### config.mk
export PLATFORM = ihp-sg13g2
export DESIGN_NAME = mem_arbiter
export DESIGN_NICKNAME = d
export VERILOG_FILES = /design/src/rtl/mem_arbiter.sv
export SDC_FILE = /design/constraint.sdc
export NUM_CORES = 1
export LEC_CHECK = 0
export ABC_CLOCK_PERIOD_IN_PS = 1600
export BUFFER_PORTS_ARGS = -buffer_cell sg13g2_buf_2
export CAP_MARGIN = 20
export CORE_MARGIN = 35
export CORE_UTILIZATION = 48
export CTS_BUF_LIST = sg13g2_buf_8
export CTS_CLUSTER_DIAMETER = 200
export DETAILED_ROUTE_END_ITERATION = 10
export PLACE_DENSITY = 0.83
export SYNTH_ARGS = -nofsm -noshare
export SYNTH_HDL_FRONTEND = slang
export SYNTH_SLANG_ARGS = --single-unit
### constraint.sdc
create_clock -name clk -period 1.6 [get_ports clk]
set_clock_uncertainty 0.2 [all_clocks]
set_input_delay 0.24 -clock clk [delete_from_list [all_inputs] [get_ports clk]]
set_output_delay 0.24 -clock clk [all_outputs]
set_load 0.005 [all_outputs]
### src/rtl/mem_arbiter.sv
// Two-port (core/loader) arbiter in front of a single fixed-latency memory.
// Round-robin on ties; each access runs IDLE -> ACCESS (LAT cycles) -> DONE.
module mem_arbiter #(
  parameter int LAT = 2
) (
  input  logic        clk,
  input  logic        reset,
  input  logic        c_req,
  input  logic        c_we,
  input  logic [31:0] c_addr,
  input  logic [31:0] c_wdata,
  output logic [31:0] c_rdata,
  output logic        c_ack,
  input  logic        l_req,
  input  logic        l_we,
  input  logic [31:0] l_addr,
  input  logic [31:0] l_wdata,
  output logic [31:0] l_rdata,
  output logic        l_ack,
  output logic [31:0] m_addr,
  output logic [31:0] m_wdata,
  output logic        m_read,
  output logic        m_write,
  input  logic [31:0] m_rdata,
  output logic [1:0]  grant,
  output logic        busy
);

  typedef enum logic [1:0] {IDLE, ACCESS, DONE} state_t;

  localparam logic [3:0] CNT_INIT = 4'(LAT - 1);

  state_t      state_q, state_d;
  logic [3:0]  cnt_q, cnt_d;
  logic        last_q, last_d;
  logic        owner_q, owner_d;
  logic        we_q, we_d;
  logic [31:0] addr_q, addr_d;
  logic [31:0] wdata_q, wdata_d;
  logic        m_read_q, m_read_d;
  logic        m_write_q, m_write_d;
  logic [31:0] c_rdata_q, c_rdata_d;
  logic [31:0] l_rdata_q, l_rdata_d;
  logic        c_ack_q, c_ack_d;
  logic        l_ack_q, l_ack_d;
  logic [1:0]  grant_q, grant_d;
  logic        busy_q, busy_d;
  logic        win_loader;
  logic        sel_we;

  // last_q = 1 means the loader was granted last, so the core wins a tie.
  assign win_loader = l_req & (~c_req | ~last_q);
  assign sel_we     = win_loader ? l_we : c_we;

  always_comb begin
    state_d   = state_q;
    cnt_d     = cnt_q;
    last_d    = last_q;
    owner_d   = owner_q;
    we_d      = we_q;
    addr_d    = addr_q;
    wdata_d   = wdata_q;
    m_read_d  = m_read_q;
    m_write_d = m_write_q;
    c_rdata_d = c_rdata_q;
    l_rdata_d = l_rdata_q;
    c_ack_d   = 1'b0;
    l_ack_d   = 1'b0;
    grant_d   = grant_q;
    busy_d    = busy_q;
    case (state_q)
      IDLE: begin
        if (c_req | l_req) begin
          owner_d   = win_loader;
          we_d      = sel_we;
          addr_d    = win_loader ? l_addr : c_addr;
          wdata_d   = win_loader ? l_wdata : c_wdata;
          cnt_d     = CNT_INIT;
          m_read_d  = ~sel_we;
          m_write_d = sel_we;
          grant_d   = win_loader ? 2'b10 : 2'b01;
          busy_d    = 1'b1;
          state_d   = ACCESS;
        end
      end
      ACCESS: begin
        if (cnt_q == 4'd0) begin
          state_d   = DONE;
          m_read_d  = 1'b0;
          m_write_d = 1'b0;
          c_ack_d   = ~owner_q;
          l_ack_d   = owner_q;
          if (!we_q) begin
            if (owner_q) l_rdata_d = m_rdata;
            else         c_rdata_d = m_rdata;
          end
        end else begin
          cnt_d = cnt_q - 4'd1;
        end
      end
      DONE: begin
        state_d = IDLE;
        grant_d = 2'b00;
        busy_d  = 1'b0;
        last_d  = owner_q;
      end
      default: state_d = IDLE;
    endcase
  end

  always_ff @(posedge clk) begin
    if (reset) begin
      state_q   <= IDLE;
      cnt_q     <= 4'd0;
      last_q    <= 1'b1;
      owner_q   <= 1'b0;
      we_q      <= 1'b0;
      addr_q    <= 32'd0;
      wdata_q   <= 32'd0;
      m_read_q  <= 1'b0;
      m_write_q <= 1'b0;
      c_rdata_q <= 32'd0;
      l_rdata_q <= 32'd0;
      c_ack_q   <= 1'b0;
      l_ack_q   <= 1'b0;
      grant_q   <= 2'b00;
      busy_q    <= 1'b0;
    end else begin
      state_q   <= state_d;
      cnt_q     <= cnt_d;
      last_q    <= last_d;
      owner_q   <= owner_d;
      we_q      <= we_d;
      addr_q    <= addr_d;
      wdata_q   <= wdata_d;
      m_read_q  <= m_read_d;
      m_write_q <= m_write_d;
      c_rdata_q <= c_rdata_d;
      l_rdata_q <= l_rdata_d;
      c_ack_q   <= c_ack_d;
      l_ack_q   <= l_ack_d;
      grant_q   <= grant_d;
      busy_q    <= busy_d;
    end
  end

  assign c_rdata = c_rdata_q;
  assign l_rdata = l_rdata_q;
  assign c_ack   = c_ack_q;
  assign l_ack   = l_ack_q;
  assign m_addr  = addr_q;
  assign m_wdata = wdata_q;
  assign m_read  = m_read_q;
  assign m_write = m_write_q;
  assign grant   = grant_q;
  assign busy    = busy_q;

endmodule

==> impl_metrics.env, run 1 <==
export IMPL_die_w_um=231
export IMPL_hp_class="in -> reg"
export IMPL_synthTopCellsByArea="dfrbpq_1 (57%), nand2_1 (7.9%), a21oi_2 (7.0%)"
export IMPL_r2r_end="c_rdata[4]"
export IMPL_clockRootBuffer="buf_8"
export IMPL_cts_buffers=49
export IMPL_ys_warn_count=1
export IMPL_cts_max_level=5
export IMPL_dp_hpwl_um=30900
export IMPL_synth_area_leader_cell="dfrbpq_1"
export IMPL_cts_tree="done"
export IMPL_die_h_um=231
export IMPL_grt_pass1_vias=7676
export IMPL_drive_above_1_share_pct=37.4
export IMPL_fin_crit_sh_pct=94.9
export IMPL_total_leakage_power_nw=510
export IMPL_rsz0062_at_grt="false"
export IMPL_min_from="c_req"
export IMPL_start_kind="flop"
export IMPL_synth_yosys_seq_area_share_pct=56.5
export IMPL_clock_sinks=144
export IMPL_drv_fanout=1
export IMPL_slowest_stage="nor2b_1"
export IMPL_gp_congestion=0.623
export IMPL_clkLatencyLatePin_ns=0.30
export IMPL_drv_cap=0
export IMPL_ys_seq_elements=144
export IMPL_drv_slew=0
export IMPL_powerDensity_mw_per_mm2=510
export IMPL_instances_no_fill=1352
export IMPL_route_detailed_drc=0
export IMPL_start_util_pct=50.1
export IMPL_timing_rr_start="state_q[0]"
export IMPL_netlist_area_mm2=0.0125
export IMPL_outcome="finished with violations"
export IMPL_crit_required_ns=1.57
export IMPL_critPathMostFrequentCell="buf_2"
export IMPL_hold_end="grant[1]"
export IMPL_tns_ns=0
export IMPL_syn_avg_cell_area_um2=19.2
export IMPL_hold_depth=4
export IMPL_ys_types=29
export IMPL_dr_wl_metal4_um=3090
export IMPL_wl_metal2_um=24300
export IMPL_period_needed_ns=1.52
export IMPL_final_hold_violation_count=0
export IMPL_n_tap_cell=0
export IMPL_crit_fanout=8
export IMPL_placementRows=41
export IMPL_ant_nets=0
export IMPL_crit_type="reg -> reg"
export IMPL_rrSetupSlack_ns=0.08
export IMPL_final_area_mm2=0.0199
export IMPL_fmax_mhz=659
export IMPL_placed_area_mm2=0.0161
export IMPL_grt_total_usage_pct=11.0
export IMPL_dp_cells=1127
export IMPL_wl_metal3_um=18800
export IMPL_io_pin_count=301
export IMPL_slew_headroom_pct=89.5
export IMPL_yosysTopAreaCellShare_pct=56.5
export IMPL_end_kind="flop"
export IMPL_nNetsFinal=1504
export IMPL_grt_ovfl_total=0
export IMPL_wl_per_cell_um=34.2
export IMPL_antennaDiodeCount=0
export IMPL_vias_per_cell=5.65
export IMPL_antenna_found_initial=0
export IMPL_clk_pin_slew_ns=0.03
export IMPL_wl_um=46300
export IMPL_cts_buffer_depth=3
export IMPL_violations="fanout limit"
export IMPL_cp_slowest_stage_delay_ns=0.24
export IMPL_io_buffers=300
export IMPL_core_area_mm2=0.0249
export IMPL_cts_setup_buffers=0
export IMPL_synthCells=651
export IMPL_drt_iter0_drc=660
export IMPL_grt_pass1_wl_um=65200
export IMPL_setup_viol=0
export IMPL_drt_first_pass_iters=4
export IMPL_ff2ff_path_depth=6
export IMPL_grt_max_degree=17
export IMPL_die_area_mm2=0.0535
export IMPL_irDropWorstVdd_mv=7.93
export IMPL_syn_to_final_growth_pct=59.8
export IMPL_tightest_slew_ns=0.264
export IMPL_crit_arrival_ns=1.49
export IMPL_p_total_mw=10.2
export IMPL_cp_cell_sequence="nor2b_1 > and4_1 > buf_2 > buf_2 > nand2_2 > a21oi_2"
export IMPL_dr_total_vias=7642
==> cells by family after synthesis <==
logic type             Yosys count  synth area share (%)
other                            1                0.0582
multiplexers                     1                 0.145
flip-flops                     144                  56.5
AND/OR/NAND/NOR                233                  16.1
AO/OA/AOI/OAI                  209                  18.8
buffers and inverters           63                  8.33
==> cells in the final DEF (no fill, tap or decap), types with 2 or more instances in the layout <==
cell type	n
buf_2	321
dlygate4sd3_1	160
dfrbpq_1	144
tiehi	144
nand2_1	136
a21oi_1	76
a22oi_1	64
nand2_2	60
a21oi_2	60
buf_1	58
buf_8	57
inv_1	21
nor2_1	8
o21ai_1	8
nand2b_1	5
buf_4	4
and3_1	3
nor2b_1	3
nand3_1	3
nand4_1	3
and4_1	3
nor3_1	2
==> layout make-up <==
cell class,instances,area [um2]
inverter,5,27.2
timing repair buffer,551,6190
clock buffer,49,1160
fill,908,4980
sequential,144,7050
multi-input combinational,443,4380
clock inverter,16,87.1
tie,144,1050
==> layer usage <==
layer / track usage (%) / share of wire (%) / up-vias
Metal1: - / - / 3610
Metal2: 28.3 / 53 / 3597
Metal3: 16.1 / 41 / 435
Metal4: 1.03 / 6.7 / 0
Metal5: 0 / 0 / -
==> stage by stage <==
| step | setup WS, ns | hold slack (ns) | utilization, % |
|---|---|---|---|
| final | 0.0814 | 0.0266 | 80.0 |
| after global routing | 0.0134 | 0.0216 | 80.0 |
| after detailed placement | 0.0411 | 0.0931 | 64.5 |
| after global placement | 0.145 | 0.0826 | 64.5 |
| after CTS | 0.110 | 0.00437 | 80.0 |
| after floorplan | 0.395 | 0.0742 | - |
==> synthesized netlist by cell type <==
master / number
nor2b_1: 3
dfrbpq_1: 144
nand3_1: 3
and3_1: 4
nand2b_1: 6
buf_16: 6
or2_2: 1
a21oi_1: 76
inv_1: 5
nand4_1: 3
mux2_1: 1
nor3_2: 1
buf_1: 16
nand2_2: 60
nor2_1: 8
nand2_1: 136
o21ai_1: 8
tiehi: 1
buf_8: 19
nor3_1: 2
buf_2: 13
and4_1: 3
or3_1: 1
nand3b_1: 1
buf_4: 4
a21oi_2: 60
or2_1: 1
a221oi_1: 1
a22oi_1: 64
==> worst max path at each step <==
stage | startpoint | to | cells past startpoint | slack, ns
4_1_cts | state_q[0] | c_rdata[8] | 6 | 0.11
3_3_place_gp | state_q[0] | c_rdata[9] | 6 | 0.14
6_report | state_q[0] | c_rdata[4] | 6 | 0.08
3_5_place_dp | l_req | m_addr[3] | 7 | 0.04
2_1_floorplan | state_q[0] | c_rdata[10] | 7 | 0.39
5_1_grt | state_q[0] | m_wdata[30] | 6 | 0.01
==> flip-flops by register name, summed over array words and instances (netlist names), 2 cells and up <==
| signal | count |
|---|---|
| state_q | 2 |
| cnt_q | 4 |
| grant | 2 |
| m_addr | 32 |
| l_rdata | 32 |
| m_wdata | 32 |
| c_rdata | 32 |
==> timing repair <==
action                                  4_1_cts  5_1_grt
hold endpoints to repair                    128        0
endpoints found under the setup margin        0        5
gates resized for setup                       0        2
hold buffers                                160        0
==> critical path, delay by kind of cell (launching register included) <==
kind,cells,cell delay [ns]
buf+inv,2,0.35
simple gates,3,0.54
compound gates,1,0.07
flops,1,0.23
==> power breakdown <==
| part | switching (mW) | internal [mW] |
|---|---|---|
| Sequential | 0.104 | 5.20 |
| Combinational | 0.697 | 0.681 |
| Clock | 1.23 | 2.27 |
| Total | 2.03 | 8.15 |
No activity file was read; power rests on OpenSTA's default activity.
==> run 2: changes to the inputs <==
ABC_AREA = 1   (was not set)
CORE_MARGIN = not set   (was 35)
==> run 2 against run 1 <==
Combinational power is 30% higher. Sequential share of layout area decreased by 0.61 points. Sequential power rose by 4%. The run still ends with fanout limit unresolved. Largest power group unchanged. Highest routed layer is now Metal5. Synthesized cell count grew 16%. Critical endpoint is now m_wdata[2]. Setup slack got worse by 0.036 ns. Critical path depth grew 1.
==> impl_metrics.env, run 2 <==
export IMPL_outcome="finished with violations"
export IMPL_violations="fanout limit"
export IMPL_synthTopCellsByCount="nand2_1 (145), dfrbpq_1 (144), a21oi_1 (79), nand3_1 (67), a22oi_1 (64)"
export IMPL_core_area_mm2=0.0266
export IMPL_most_common_layout_cells="buf_2 (315), nand2_1 (144), tiehi (144)"
export IMPL_dp_cells=1242
export IMPL_multi_input_comb_area_mm2=0.00497
export IMPL_setup_ws_ns=0.0451
export IMPL_ys_flop_type="dfrbpq_1"
export IMPL_rsz0062_at_grt="true"
export IMPL_grt_max_degree=17
export IMPL_setup_viol=0
export IMPL_clkLatencyLatePin_ns=0.30
export IMPL_syn_to_final_growth_pct=56.7
export IMPL_route_detailed_drc=0
export IMPL_wl_um=43200
export IMPL_period_needed_ns=1.55
export IMPL_fmax_mhz=643
export IMPL_io_buffers=300
export IMPL_fill_cells=964
export IMPL_syn_avg_cell_area_um2=17.2
export IMPL_ant_nets=0
export IMPL_synthTopCellsByArea="dfrbpq_1 (54%), nand2_1 (8.1%), nand2b_2 (6.7%)"
export IMPL_vias_per_cell=5.68
export IMPL_netlist_area_mm2=0.0130
export IMPL_drv_slew=0
export IMPL_ys_seq_elements=144
export IMPL_irDropWorstVdd_mv=5.62
export IMPL_yosysTopAreaCellShare_pct=54.5
export IMPL_placementRows=43
export IMPL_tightest_slew_ns=0.194
export IMPL_crit_family="buffers and inverters"
export IMPL_synth_area_leader_cell="dfrbpq_1"
export IMPL_io_pin_count=301
export IMPL_ys_types=21
export IMPL_whs_ns=0.0257
export IMPL_final_hold_violation_count=0
export IMPL_crit_buf_inv=3
export IMPL_nNetsFinal=1594
export IMPL_crit_fanout=8
export IMPL_grt_total_usage_pct=14.3
export IMPL_crit_arrival_ns=1.52
export IMPL_antennaDiodeCount=0
export IMPL_hp_class="in -> reg"
export IMPL_slowest_stage="dfrbpq_1"
export IMPL_ys_warn_count=1
export IMPL_place_ws_ns=0.0282
export IMPL_slew_headroom_pct=92.3
export IMPL_grt_pass1_wl_um=63100
export IMPL_drv_fanout=1
export IMPL_dp_hpwl_um=25900
export IMPL_die_w_um=199
export IMPL_start_util_pct=48.7
export IMPL_grt_ovfl_total=0
export IMPL_powerDensity_mw_per_mm2=532
export IMPL_drv_cap=0
export IMPL_cts_buffer_depth=3
export IMPL_cp_slowest_stage_delay_ns=0.20
export IMPL_synth_yosys_seq_area_share_pct=54.5
export IMPL_synth_most_common_cell="nand2_1"
export IMPL_clockRootBuffer="buf_8"
export IMPL_crit_required_ns=1.57
export IMPL_start_kind="flop"
export IMPL_critPathMostFrequentCell="buf_1"
export IMPL_crit_type="reg -> reg"
export IMPL_antenna_found_initial=0
export IMPL_clk_pin_slew_ns=0.03
export IMPL_die_h_um=199
export IMPL_tns_ns=0
export IMPL_rrSetupSlack_ns=0.05
export IMPL_wl_per_cell_um=30.0
export IMPL_gp_congestion=0.636
export IMPL_dr_total_vias=8190
export IMPL_total_leakage_power_nw=610
export IMPL_regArea_mm2=0.00706
export IMPL_cp_cell_sequence="nor2_1 > nand2_2 > buf_1 > buf_2 > buf_1 > a22oi_1 > a21oi_1"
export IMPL_drt_iter0_drc=723
export IMPL_drt_first_pass_iters=7
export IMPL_n_tap_cell=0
export IMPL_cts_tree="done"
export IMPL_die_area_mm2=0.0397
export IMPL_grt_pass1_vias=8365
export IMPL_drive_above_1_share_pct=34.5
export IMPL_end_kind="flop"
export IMPL_fin_crit_sh_pct=97.2
export IMPL_synthCells=755
export IMPL_clock_sinks=144
export IMPL_cts_buffers=49
export IMPL_p_total_mw=10.8
export IMPL_cts_max_level=5
export IMPL_instances_no_fill=1442
export IMPL_final_common_cell="buf_2"
run 2: changes by cell type after synthesis, moves of 6 or more:
cell / delta
nand3_1: +64
inv_1: +43
a21oi_2: -60
nand2_2: -58
nor2b_2: +60
nand2_1: +9
buf_8: -6
nand2b_2: +60
buf_16: -6
buf_1: +12
run 2: area by class of cell:
cell class / count / share of cell area (%)
tie cells: 144 / 5.15
clock inverters: 16 / 0.429
flip-flops and latches: 144 / 34.8
multi-input cells: 504 / 24.5
clock buffers: 49 / 5.69
inverters: 48 / 1.29
repair buffers: 537 / 28.2
run 2: worst paths after layout:
| kind | startpoint | endpoint | cells after the start |
|---|---|---|---|
| worst min-delay path | m_rdata[0] | c_rdata[0] | 5 |
| worst max register to register | state_q[0] | m_wdata[2] | 7 |
| worst max-delay path | state_q[0] | m_wdata[2] | 7 |
| worst min register to register | cnt_q[3] | cnt_q[3] | 2 |
run 2: per-layer routing:
metal | wire length (um) | vias to the layer above | GRT usage [%]
Metal1 | - | 3835 | -
Metal5 | 294 | - | 0
Metal4 | 4610 | 35 | 2.67
Metal2 | 19500 | 3686 | 33.9
Metal3 | 18800 | 634 | 22.3
run 2: logic make-up after synthesis:
kind of cell | synth area share [%]
compound gates | 11.2
buf+inv | 7.15
flops | 54.5
other cells | 0.0560
simple gates | 27.2
run 2: power breakdown:
group	total, mW	switching [mW]	internal (mW)
sequential	5.49	0.155	5.33
clock	3.52	1.25	2.27
combinational	1.80	0.862	0.937
total	10.8	2.27	8.54
run 2: through the flow:
stage | instance area [um2] | utilization (%)
2_1_floorplan | 14000 | -
3_3_place_gp | 16900 | 63.3
3_5_place_dp | 16900 | 63.4
4_1_cts | 20200 | 76.0
5_1_grt | 20300 | 76.3
6_report | 20300 | 76.3
run 2: tightest hold or removal path, stage by stage:
cell and delay [ns]:
buf_2 0.06, inv_1 0.04, nand3_1 0.08, nand2_1 0.04, nor2b_1 0.03
run 2: timing repair:
item,4_1_cts,5_1_grt
setup endpoints to repair,0,38
hold buffers,130,0
hold endpoints to repair,67,0
setup buffers,0,5
gates resized for setup,0,9
